### config.mk
export PLATFORM = ihp-sg13g2
export DESIGN_NAME = decode
export DESIGN_NICKNAME = d
export VERILOG_FILES = /design/src/rtl/decode.sv
export SDC_FILE = /design/constraint.sdc
export NUM_CORES = 1
export LEC_CHECK = 0
export BUFFER_PORTS_ARGS = -buffer_cell sg13g2_buf_2
export CAP_MARGIN = 30
export CORE_ASPECT_RATIO = 0.75
export CORE_MARGIN = 35
export CORE_UTILIZATION = 52
export CTS_BUF_LIST = sg13g2_buf_4 sg13g2_buf_8
export CTS_CLUSTER_DIAMETER = 60
export CTS_CLUSTER_SIZE = 7
export DETAILED_ROUTE_END_ITERATION = 6
export PLACE_DENSITY = 0.85
export SETUP_SLACK_MARGIN = 0.5
export SLEW_MARGIN = 5
export SYNTH_ARGS = -nofsm -noshare
export SYNTH_HDL_FRONTEND = slang
export SYNTH_SLANG_ARGS = --single-unit
### constraint.sdc
create_clock -name clk_i -period 1.4 [get_ports clk_i]
set_input_delay 0.14 -clock clk_i [delete_from_list [all_inputs] [get_ports clk_i]]
set_output_delay 0.14 -clock clk_i [all_outputs]
set_load 0.05 [all_outputs]
### src/rtl/decode.sv
// Decode stage of the 16-bit pipeline. It splits FETCH words into operand fields,
// collects the trailing immediate of two-word instructions, and redirects FETCH.
module decode #(
    parameter logic [15:0] RESET_PC = 16'h0000
) (
    input  logic        clk_i,
    input  logic        rstn_i,
    input  logic        fe_valid_i,
    output logic        fe_ready_o,
    input  logic [15:0] fe_addr_i,
    input  logic [15:0] fe_inst_i,
    output logic        fe_valid_o,
    output logic [15:0] fe_pc_o,
    output logic        ex_valid_o,
    input  logic        ex_ready_i,
    output logic [15:0] ex_pc_o,
    output logic [3:0]  ex_opcode_o,
    output logic [3:0]  ex_src_reg_o,
    output logic [1:0]  ex_src_mode_o,
    output logic [3:0]  ex_dst_reg_o,
    output logic [1:0]  ex_dst_mode_o,
    output logic        ex_imm_valid_o,
    output logic [15:0] ex_imm_o,
    input  logic        ex_jump_i,
    input  logic [15:0] ex_jump_pc_i
);

    typedef enum logic [0:0] {
        S_OPC = 1'b0,
        S_IMM = 1'b1
    } state_t;

    state_t      state_r, state_nxt_s;
    logic [15:0] hold_pc_r, hold_pc_nxt_s;
    logic [15:0] hold_inst_r, hold_inst_nxt_s;
    logic        ex_valid_r, ex_valid_nxt_s;
    logic [15:0] ex_pc_r, ex_pc_nxt_s;
    logic [15:0] ex_inst_r, ex_inst_nxt_s;
    logic        ex_imm_valid_r, ex_imm_valid_nxt_s;
    logic [15:0] ex_imm_r, ex_imm_nxt_s;
    logic        fe_valid_r, fe_valid_nxt_s;
    logic [15:0] fe_pc_r, fe_pc_nxt_s;
    logic        free_s;
    logic        accept_s;

    // A source operand of register F in mode 2 means an immediate word follows.
    function automatic logic is_two_word(input logic [15:0] word);
        return (word[11:8] == 4'hF) && (word[7:6] == 2'b10);
    endfunction

    assign free_s     = ~ex_valid_r | ex_ready_i;
    assign fe_ready_o = free_s & ~ex_jump_i & ~fe_valid_r;
    assign accept_s   = fe_valid_i & fe_ready_o;

    // Next-state logic for the decode FSM, output register and redirect port.
    always_comb begin
        state_nxt_s        = state_r;
        hold_pc_nxt_s      = hold_pc_r;
        hold_inst_nxt_s    = hold_inst_r;
        ex_valid_nxt_s     = ex_valid_r;
        ex_pc_nxt_s        = ex_pc_r;
        ex_inst_nxt_s      = ex_inst_r;
        ex_imm_valid_nxt_s = ex_imm_valid_r;
        ex_imm_nxt_s       = ex_imm_r;
        fe_valid_nxt_s     = 1'b0;
        fe_pc_nxt_s        = fe_pc_r;
        if (ex_jump_i) begin
            ex_valid_nxt_s = 1'b0;
            state_nxt_s    = S_OPC;
            fe_valid_nxt_s = 1'b1;
            fe_pc_nxt_s    = ex_jump_pc_i;
        end else begin
            if (ex_ready_i) begin
                ex_valid_nxt_s = 1'b0;
            end else begin
                ex_valid_nxt_s = ex_valid_r;
            end
            if (accept_s) begin
                case (state_r)
                    S_OPC: begin
                        if (is_two_word(fe_inst_i)) begin
                            hold_pc_nxt_s   = fe_addr_i;
                            hold_inst_nxt_s = fe_inst_i;
                            state_nxt_s     = S_IMM;
                        end else begin
                            ex_valid_nxt_s     = 1'b1;
                            ex_pc_nxt_s        = fe_addr_i;
                            ex_inst_nxt_s      = fe_inst_i;
                            ex_imm_valid_nxt_s = 1'b0;
                            ex_imm_nxt_s       = 16'h0000;
                        end
                    end
                    S_IMM: begin
                        ex_valid_nxt_s     = 1'b1;
                        ex_pc_nxt_s        = hold_pc_r;
                        ex_inst_nxt_s      = hold_inst_r;
                        ex_imm_valid_nxt_s = 1'b1;
                        ex_imm_nxt_s       = fe_inst_i;
                        state_nxt_s        = S_OPC;
                    end
                    default: begin
                        state_nxt_s = S_OPC;
                    end
                endcase
            end else begin
                state_nxt_s = state_r;
            end
        end
    end

    // State, hold, output and redirect registers; reset requests a fetch from RESET_PC.
    always_ff @(posedge clk_i or negedge rstn_i) begin
        if (!rstn_i) begin
            state_r        <= S_OPC;
            hold_pc_r      <= 16'h0000;
            hold_inst_r    <= 16'h0000;
            ex_valid_r     <= 1'b0;
            ex_pc_r        <= 16'h0000;
            ex_inst_r      <= 16'h0000;
            ex_imm_valid_r <= 1'b0;
            ex_imm_r       <= 16'h0000;
            fe_valid_r     <= 1'b1;
            fe_pc_r        <= RESET_PC;
        end else begin
            state_r        <= state_nxt_s;
            hold_pc_r      <= hold_pc_nxt_s;
            hold_inst_r    <= hold_inst_nxt_s;
            ex_valid_r     <= ex_valid_nxt_s;
            ex_pc_r        <= ex_pc_nxt_s;
            ex_inst_r      <= ex_inst_nxt_s;
            ex_imm_valid_r <= ex_imm_valid_nxt_s;
            ex_imm_r       <= ex_imm_nxt_s;
            fe_valid_r     <= fe_valid_nxt_s;
            fe_pc_r        <= fe_pc_nxt_s;
        end
    end

    assign fe_valid_o     = fe_valid_r;
    assign fe_pc_o        = fe_pc_r;
    assign ex_valid_o     = ex_valid_r;
    assign ex_pc_o        = ex_pc_r;
    assign ex_opcode_o    = ex_inst_r[15:12];
    assign ex_src_reg_o   = ex_inst_r[11:8];
    assign ex_src_mode_o  = ex_inst_r[7:6];
    assign ex_dst_reg_o   = ex_inst_r[5:2];
    assign ex_dst_mode_o  = ex_inst_r[1:0];
    assign ex_imm_valid_o = ex_imm_valid_r;
    assign ex_imm_o       = ex_imm_r;

endmodule

==> results of run 1 <==
## power by group
group,total (W),switching [W],internal (W)
clock network,0.00161,0.000697,0.000911
logic,0.000996,0.000619,0.000378
registers,0.00428,0.0000919,0.00418
total,0.00688,0.00141,0.00547
## routing by layer
metal	global-route usage, %	part of all wire (%)	up-vias
Metal5	0	0	-
Metal4	0	1.7	0
Metal3	10.3	44	60
Metal2	15.5	54	1503
Metal1	-	-	1529
## final timing paths
kind | startpoint | to | slack (ps) | cells past startpoint
hold reg to reg | hold_inst_r[9] | hold_inst_r[9] | 290 | 1
min in group asynchronous | rstn_i | fe_pc_o[4] | 140 | 1
setup / recovery | state_r | ex_pc_o[4] | 250 | 7
hold / removal | ex_jump_pc_i[0] | fe_pc_o[0] | 100 | 2
setup reg to reg | state_r | ex_pc_o[4] | 250 | 7
max in group asynchronous | rstn_i | ex_pc_o[4] | 780 | 3
## area by class of cell
class                      count  share of cell area [%]
sequential                   100                    48.5
multi-input combinational    175                    25.2
clock buffer                  17                    3.97
timing repair buffer         199                    21.6
clock inverter                12                   0.647
inverter                       2                   0.108
## kinds of logic (layout without fill, tap and decap cells)
| group | Yosys count | in the layout | synth area share, % |
|---|---|---|---|
| muxes | 106 | 106 | 25.1 |
| DFF | 100 | 100 | 63.8 |
| and+or+nand+nor | 36 | 36 | 3.95 |
| AOI/OAI and AO/OA | 33 | 33 | 3.90 |
| buffers and inverters | 22 | 230 | 3.26 |
## stage by stage
stage | setup slack (ps) | hold slack (ps) | power (W)
floorplan | 288 | 237 | 0.00489
global placement | 224 | 263 | 0.00524
detailed placement | 139 | 277 | 0.00526
CTS | 343 | 82.0 | 0.00690
global route | 229 | 81.2 | 0.00708
finish | 248 | 102 | 0.00688
## worst max-delay path: stages, from the launching register on
cell      delay, ps
dfrbpq_1        180
nand2b_2        120
nor3_2          160
buf_2           160
nor2_2           70
buf_8           110
buf_16           80
mux2_1          140
## flip-flops by register name, indices dropped and copies added, names as in the netlist
name / flops
ex_imm_o: 16
ex_imm_valid_o: 1
ex_inst_r: 16
ex_pc_o: 16
ex_valid_o: 1
fe_pc_o: 16
fe_valid_o: 1
hold_inst_r: 16
hold_pc_r: 16
state_r: 1
## repair_timing
| item | CTS | global route |
|---|---|---|
| setup buffers | 21 | 7 |
| hold endpoints to repair | 0 | 0 |
| resized for setup | 54 | 16 |
| endpoints found under the setup margin | 84 | 84 |
| pin swaps | 8 | 24 |
## placed cells by master, fill, tap and decap left out, types with 5 or more instances in the layout
cell | synthesis | final
nand2b_1 | 8 | 7
buf_4 | 8 | 5
dfrbpq_1 | 100 | 99
buf_8 | 2 | 31
buf_1 | 8 | 42
o21ai_1 | 32 | 32
buf_2 | 2 | 132
nand2_1 | 19 | 18
inv_1 | 2 | 14
mux2_1 | 106 | 106
buf_16 | 0 | 6
==> impl_metrics.py, run 1 <==
metrics = {
    "outcome": {
        "status": "complete, but fails checks",
        "failed_checks": "max-fanout violations",
    },
    "timing": {
        "hold_viol_final": 0,
        "period_needed_ps": 1150,
        "finalClockSkew_ps": 5.23,
        "min_period_over_period_pct": 82.3,
        "maxSlewHeadroom_pct": 90.5,
        "drv_fanout": 1,
        "tightestPinTransition_ps": 237,
        "maxSlewViolCount": 0,
        "fmax_mhz": 868,
        "rsz0062_at_grt": "yes",
        "setup_viol": 0,
        "tns_ps": 0,
    },
    "synthesis": {
        "yosys-top-cells-area": "dfrbpq_1, mux2_1, o21ai_1",
        "yosys_warnings": 1,
        "synthFlopType": "dfrbpq_1",
        "syn_nets": 350,
        "synthTopCellsByCount": "mux2_1, dfrbpq_1, o21ai_1",
        "synth_top_area_share_pct": 63.8,
        "yosysMostFrequentCell": "mux2_1",
        "syn_inst": 297,
        "yosysUniqueCellTypes": 18,
        "synth-seq-cells": 100,
        "ys_seq_area_share_pct": 63.8,
        "avgSynthCellArea_um2": 25.8,
        "yosysTopAreaCell": "dfrbpq_1",
        "syn_area_um2": 7670,
    },
    "cells_and_area": {
        "fin_nets": 548,
        "diodes": 0,
        "drive_gt1_share_pct": 36.0,
        "seqCellArea_um2": 4900,
        "final_core_util_pct": 70.6,
        "finish.instance_area_um2": 10100,
        "multiInputGateArea_um2": 2550,
        "final.fill_count": 581,
        "area.growth.synth_to_final_pct": 31.6,
        "final_cells": 505,
    },
    "critical_path": {
        "worstSetupPathType": "reg -> reg",
        "cp_data_arrival_time_ps": 1260,
        "endpoint_kind": "flop",
        "crit_fanout": 6,
        "critPathLaunchType": "flop",
        "crit_required_ps": 1510,
    },
    "routing": {
        "ant_nets": 0,
        "wl_metal3_mm": 7.90,
        "drcViolationCount": 0,
        "vias": 3092,
        "metal2Wirelength_mm": 9.69,
        "drt_iter0_drc": 167,
        "via_per_inst": 6.12,
        "routed_wirelength_mm": 17.9,
        "detail_route.wl_per_cell_um": 35.4,
        "dr.pass1.iters": 4,
        "dr_wl_metal4_um": 307,
    },
    "power_and_ir_drop": {
        "p_leak_nw": 355,
        "ir_worst_vdd_mv": 7.72,
        "powerDensity_nw_per_um2": 681,
    },
    "die": {
        "fp.dieH_um": 175,
        "io_pins": 121,
        "rows": 27,
        "die_w_um": 210,
        "start_util_pct": 53.7,
        "num_tap_cells": 0,
        "core_area_um2": 14300,
        "die-area_um2": 36800,
    },
    "placed_design": {
        "dp_cells": 448,
        "globalplace.congestion": 0.575,
        "portBuffers": 120,
        "dpl.hpwl_mm": 13.6,
        "placedInstanceArea_um2": 8930,
    },
    "clocking": {
        "cts_tree": "done",
        "numClockSinks": 100,
        "worstSkewPairLatency_ps": 230,
        "numCtsBuffers": 17,
        "hold_buffers": 0,
        "cts_max_level": 4,
        "clk_pin_slew_ps": 30,
        "clockBufferDepth": 2,
        "root_buffer": "buf_8",
    },
    "min_path": {
        "min_path_type": "in -> reg",
    },
    "global_route": {
        "grt_overflow": 0,
        "grt_pass1_wl_mm": 25.7,
        "antenna_found_initial": 0,
        "grt_max_degree": 17,
        "grt_pass1_vias": 3334,
        "grt_usage_pct": 6.34,
    },
    "flow_run": {
        "drv_cap": 0,
    },
}
Note: power is estimated with default switching activity, not from simulation.
==> inputs of run 2 (changes only) <==
--- a/config.mk
+++ b/config.mk
@@ -5,16 +5,17 @@
 export SDC_FILE = /design/constraint.sdc
 export NUM_CORES = 1
 export LEC_CHECK = 0
+export ABC_AREA = 1
 export BUFFER_PORTS_ARGS = -buffer_cell sg13g2_buf_2
 export CAP_MARGIN = 30
 export CORE_ASPECT_RATIO = 0.75
 export CORE_MARGIN = 35
-export CORE_UTILIZATION = 52
+export CORE_UTILIZATION = 50
 export CTS_BUF_LIST = sg13g2_buf_4 sg13g2_buf_8
 export CTS_CLUSTER_DIAMETER = 60
 export CTS_CLUSTER_SIZE = 7
 export DETAILED_ROUTE_END_ITERATION = 6
-export PLACE_DENSITY = 0.85
+export PLACE_DENSITY = 0.83
 export SETUP_SLACK_MARGIN = 0.5
 export SLEW_MARGIN = 5
 export SYNTH_ARGS = -nofsm -noshare
==> constraint.sdc (replaced) <==
create_clock -name clk_i -period 0.9 [get_ports clk_i]
set_input_delay 0.09 -clock clk_i [delete_from_list [all_inputs] [get_ports clk_i]]
set_output_delay 0.09 -clock clk_i [all_outputs]
set_load 0.05 [all_outputs]
==> impl_metrics.py, run 2 <==
metrics = {
    "synthesis": {
        "yosys-top-cells-area": "dfrbpq_1, nand2_1, nand3_1",
        "syn_nets": 587,
        "synth-seq-cells": 100,
        "synthTopCellsByCount": "nand2_1, dfrbpq_1, nand3_1",
        "syn_area_um2": 8850,
        "syn_inst": 534,
        "yosys_warnings": 1,
        "yosysTopAreaCell": "dfrbpq_1",
        "yosysUniqueCellTypes": 18,
        "synthFlopType": "dfrbpq_1",
        "avgSynthCellArea_um2": 16.6,
        "synth_top_area_share_pct": 55.3,
        "yosysMostFrequentCell": "nand2_1",
        "ys_seq_area_share_pct": 55.3,
    },
    "clocking": {
        "cts_tree": "done",
        "cts_max_level": 4,
        "root_buffer": "buf_8",
        "worstSkewPairLatency_ps": 240,
        "numClockSinks": 100,
        "numCtsBuffers": 17,
        "clockBufferDepth": 2,
        "clk_pin_slew_ps": 40,
    },
    "die": {
        "die_w_um": 224,
        "die-area_um2": 41400,
        "num_tap_cells": 0,
        "core_area_um2": 16800,
        "rows": 29,
        "fp.dieH_um": 185,
        "io_pins": 121,
        "start_util_pct": 52.6,
    },
    "power_and_ir_drop": {
        "p_switching_w": 0.00255,
        "p_leak_nw": 366,
        "seqPwrFrac_pct": 57.7,
        "p_sw_share_pct": 21.9,
        "clockPowerShare_pct": 22.5,
        "ir_worst_vdd_mv": 20.4,
        "p_int_w": 0.00907,
        "powerDensity_nw_per_um2": 841,
        "p_comb_share_pct": 19.7,
    },
    "critical_path": {
        "worstSetupPathType": "reg -> reg",
        "cp.buffers_inverters": 4,
        "critPathLaunchType": "flop",
        "critical_path.cell_chain": "inv_4 > nor2_2 > nand2_2 > nor2b_2 > buf_8 > nand2_2 > buf_8 > buf_1 > nand2_1 > nand2_1",
        "critical_path.top_delay_family": "simple AND/OR/NAND/NOR gates",
        "startpoint": "fe_valid_o",
        "r2r-start": "fe_valid_o",
        "crit_required_ps": 1010,
        "slowest_stage": "dfrbpq_2",
        "critPathMaxStageDelay_ps": 200,
        "cp_data_arrival_time_ps": 1160,
        "crit_fanout": 7,
        "endpoint_kind": "flop",
    },
    "timing": {
        "finalClockSkew_ps": 6.07,
        "setup_viol": 84,
        "maxSlewHeadroom_pct": 93.4,
        "fmax_mhz": 956,
        "rsz0062_at_grt": "yes",
        "tightestPinTransition_ps": 166,
        "hold_viol_final": 0,
        "setup_slack_ps": -146,
        "min_period_over_period_pct": 116,
        "period_needed_ps": 1050,
        "maxSlewViolCount": 0,
        "drv_fanout": 1,
    },
    "cells_and_area": {
        "area.growth.synth_to_final_pct": 56.1,
        "final.fill_count": 542,
        "final_cells": 830,
        "final_cell_mix": "nand2_2, buf_8, buf_1",
        "finish.instance_area_um2": 13800,
        "fin_nets": 870,
        "drive_gt1_share_pct": 52.7,
        "diodes": 0,
        "final_common_cell": "nand2_2",
    },
    "global_route": {
        "grt_pass1_vias": 4681,
        "grt_overflow": 0,
        "grt_max_degree": 17,
        "grt_usage_pct": 7.56,
        "grt_pass1_wl_mm": 35.3,
        "antenna_found_initial": 0,
    },
    "routing": {
        "drt_iter0_drc": 245,
        "routed_wirelength_mm": 26.2,
        "detail_route.wl_per_cell_um": 31.6,
        "via_per_inst": 5.83,
        "dr.pass1.iters": 4,
        "drcViolationCount": 0,
        "ant_nets": 0,
        "vias": 4837,
    },
    "placed_design": {
        "portBuffers": 120,
        "dpl.hpwl_mm": 17.1,
        "globalplace.congestion": 0.545,
        "dp_cells": 713,
        "placedInstanceArea_um2": 10500,
        "pre_cts_ws_ps": -167,
    },
    "min_path": {
        "hp-start": "fe_addr_i[13]",
        "min_path_type": "in -> reg",
    },
    "flow_run": {
        "drv_cap": 0,
    },
    "outcome": {
        "status": "complete, but fails checks",
        "failed_checks": "max-fanout violations, negative setup slack",
    },
}
## run 2: cell count changes in the layout (fill, tap and decap cells not counted), sizes merged, moves of 55 or more
cell   change
mux2      -90
inv       +55
nand2    +188
nand3     +73
buf      +102
## run 2: timing repair
item	in CTS	in global routing
setup endpoints to repair	243	195
gates resized for setup	270	89
pin swaps	11	22
hold buffers	0	0
setup buffers	51	34
gates cloned	0	0
## run 2: stage by stage
stage	utilization, %	total power, W	hold WS, ps	TNS, ps
floorplan	-	0.00750	187	-349
global placement	62.2	0.00802	270	-2850
detailed placement	62.3	0.00807	274	-5770
CTS	77.0	0.0114	31.9	-2370
global route	82.0	0.0120	20.5	-10500
finish	82.0	0.0116	42.4	-7430
## run 2: cell type report
class	instances	area, um^2	share of cell area, %
clock buffer	17	401	2.90
inverter	54	307	2.22
timing repair buffer	301	4600	33.3
clock inverter	15	81.6	0.591
multi-input combinational	343	3400	24.6
sequential	100	5020	36.4
## run 2: worst register-to-register path, stage delays in order, from the launching register on
cell and delay [ps]:
dfrbpq_2 200, inv_4 30, nor2_2 50, nand2_2 70, nor2b_2 70, buf_8 100, nand2_2 80, buf_8 130
buf_1 90, nand2_1 50, nand2_1 60
## run 2: logic make-up after synthesis
group                  count (synthesis)  synth area share, %
flip-flops                           100                 55.3
AO/OA/AOI/OAI                         34                 3.48
multiplexers                          16                 3.28
buffers and inverters                 91                 10.1
AND/OR/NAND/NOR                      293                 27.8
## run 2: worst paths after layout
kind	endpoint	cells past startpoint	slack [ps]
worst max-delay path	ex_imm_o[2]	10	-150
worst min-delay path	hold_pc_r[13]	3	40
worst max register to register	ex_imm_o[2]	10	-150
worst min register to register	hold_inst_r[6]	1	280
max in group asynchronous	hold_inst_r[10]	3	510
min in group asynchronous	ex_pc_o[8]	1	100
## run 2: power by group through the flow
stage | clock [W] | sequential (W) | combinational [W]
floorplan | 0 | 0.00714 | 0.000361
detailed placement | 0 | 0.00664 | 0.00144
global placement | 0 | 0.00662 | 0.00140
finish | 0.00262 | 0.00671 | 0.00229
global route | 0.00281 | 0.00673 | 0.00242
CTS | 0.00260 | 0.00670 | 0.00208
## run 2: metal layers
layer	up-vias	track usage [%]	wire (um)
Metal5	-	0	0
Metal3	226	10.6	9700
Metal1	2339	-	-
Metal4	0	0.158	1560
Metal2	2272	20.7	15000
==> inputs of run 3 (changes only) <==
--- a/config.mk
+++ b/config.mk
@@ -15,6 +15,7 @@
 export CTS_CLUSTER_DIAMETER = 60
 export CTS_CLUSTER_SIZE = 7
 export DETAILED_ROUTE_END_ITERATION = 6
+export GPL_TIMING_DRIVEN = 0
 export PLACE_DENSITY = 0.83
 export SETUP_SLACK_MARGIN = 0.5
 export SLEW_MARGIN = 5
==> impl_metrics.py, run 3 (synthesized netlist as in run 2, its figures left out) <==
metrics = {
    "cells_and_area": {
        "fin_nets": 898,
        "final_cell_mix": "buf_8, nand2_2, buf_1",
        "diodes": 0,
        "finish.instance_area_um2": 14900,
        "drive_gt1_share_pct": 51.2,
        "final_common_cell": "buf_8",
        "area.growth.synth_to_final_pct": 67.9,
    },
    "routing": {
        "drt_iter0_drc": 554,
        "dr_wl_metal4_mm": 3.32,
        "detail_route.wl_per_cell_um": 39.8,
        "drcViolationCount": 0,
        "routed_wirelength_mm": 34.1,
        "top_layer": "Metal5",
        "via_per_inst": 6.58,
        "dr.pass1.iters": 5,
        "metal2Wirelength_mm": 17.6,
        "wl_metal3_mm": 13.2,
        "ant_nets": 0,
        "vias": 5644,
    },
    "die": {
        "start_util_pct": 52.6,
        "die_w_um": 224,
        "io_pins": 121,
        "fp.dieH_um": 185,
        "num_tap_cells": 0,
        "rows": 29,
        "die-area_um2": 41400,
        "core_area_um2": 16800,
    },
    "timing": {
        "finalClockSkew_ps": 14.2,
        "hold_ws_ps": 37.5,
        "tightestPinTransition_ps": 233,
        "min_period_over_period_pct": 143,
        "rsz0062_at_grt": "yes",
        "tns_ps": -24870,
        "period_needed_ps": 1290,
        "fmax_mhz": 774,
        "hold_viol_final": 0,
        "setup_slack_ps": -391,
        "maxSlewHeadroom_pct": 90.7,
        "maxSlewViolCount": 0,
        "drv_fanout": 1,
        "setup_viol": 84,
    },
    "global_route": {
        "grt_pass1_vias": 5058,
        "antenna_found_initial": 0,
        "grt_usage_pct": 8.96,
        "grt_max_degree": 17,
        "grt_overflow": 0,
        "grt_pass1_wl_mm": 41.5,
    },
    "power_and_ir_drop": {
        "power.total_w": 0.0120,
        "powerDensity_nw_per_um2": 804,
        "ir_worst_vdd_mv": 5.67,
        "p_leak_nw": 343,
    },
    "min_path": {
        "min_path_type": "in -> reg",
    },
    "clocking": {
        "numClockSinks": 100,
        "clk_pin_slew_ps": 40,
        "worstSkewPairLatency_ps": 250,
        "cts_max_level": 4,
        "root_buffer": "buf_8",
        "numCtsBuffers": 17,
        "cts_tree": "done",
        "hold_buffers": 0,
        "clockBufferDepth": 2,
    },
    "critical_path": {
        "crit_fanout": 7,
        "endpoint_kind": "flop",
        "cp_data_arrival_time_ps": 1400,
        "crit_required_ps": 1000,
        "critPathLaunchType": "flop",
        "worstSetupPathType": "reg -> reg",
    },
    "placed_design": {
        "globalplace.congestion": 0.536,
        "pre_cts_ws_ps": -739,
        "portBuffers": 119,
        "dpl.hpwl_mm": 17.7,
        "placedInstanceArea_um2": 10500,
    },
    "outcome": {
        "failed_checks": "max-fanout violations, negative setup slack",
        "status": "complete, but fails checks",
    },
    "flow_run": {
        "drv_cap": 0,
    },
}
-- run 3: layer usage --
| layer | global-route usage (%) | vias up |
|---|---|---|
| Metal5 | 0 | - |
| Metal4 | 0.252 | 10 |
| Metal3 | 13.4 | 428 |
| Metal2 | 23.4 | 2817 |
| Metal1 | - | 2389 |
-- run 3: power breakdown --
group / internal, W / total [W] / switching, W
Combinational: 0.00126 / 0.00249 / 0.00123
Clock: 0.00143 / 0.00274 / 0.00131
Sequential: 0.00650 / 0.00672 / 0.000218
-- run 3: layout make-up --
| class | instances | area [um^2] |
|---|---|---|
| clock inverters | 15 | 81.6 |
| inverters | 54 | 314 |
| multi-input cells | 343 | 3320 |
| repair buffers | 292 | 4660 |
| flip-flops and latches | 100 | 5020 |
| fillers | 398 | 1970 |
| plain buffers | 37 | 1070 |
| clock buffers | 17 | 401 |
-- run 3: worst max-delay path, cell delays in order (launching register included) --
cell,delay (ps)
dfrbpq_2,190
buf_8,80
buf_16,80
inv_8,20
nand2_2,60
buf_1,80
nor2_2,60
nand2_2,80
buf_8,100
buf_16,80
buf_1,90
buf_8,90
nand3_1,60
nand2_1,90
-- run 3: per-stage QoR --
stage,utilization (%),cells
floorplan,-,534
detailed placement,62.2,706
global route,88.3,858
CTS,82.2,816
finish,88.3,858
global placement,59.9,653
-- run 3: timing repair --
item	CTS	global route
setup buffers	78	42
resized for setup	350	100
endpoints found under the setup margin	264	175
hold endpoints to repair	0	0
cloned	0	0
pin swaps	50	39
-- run 3: final timing paths --
path                                    from        endpoint  slack [ps]  depth (start not counted)
worst max-delay path                 state_r     ex_imm_o[1]        -390                         13
worst min-delay path            fe_addr_i[1]    hold_pc_r[1]          40                          3
worst max register to register       state_r     ex_imm_o[1]        -390                         13
worst min register to register  hold_pc_r[7]    hold_pc_r[7]         290                          2
max in group asynchronous             rstn_i      fe_pc_o[4]         500                          3
min in group asynchronous             rstn_i  hold_inst_r[6]         200                          2
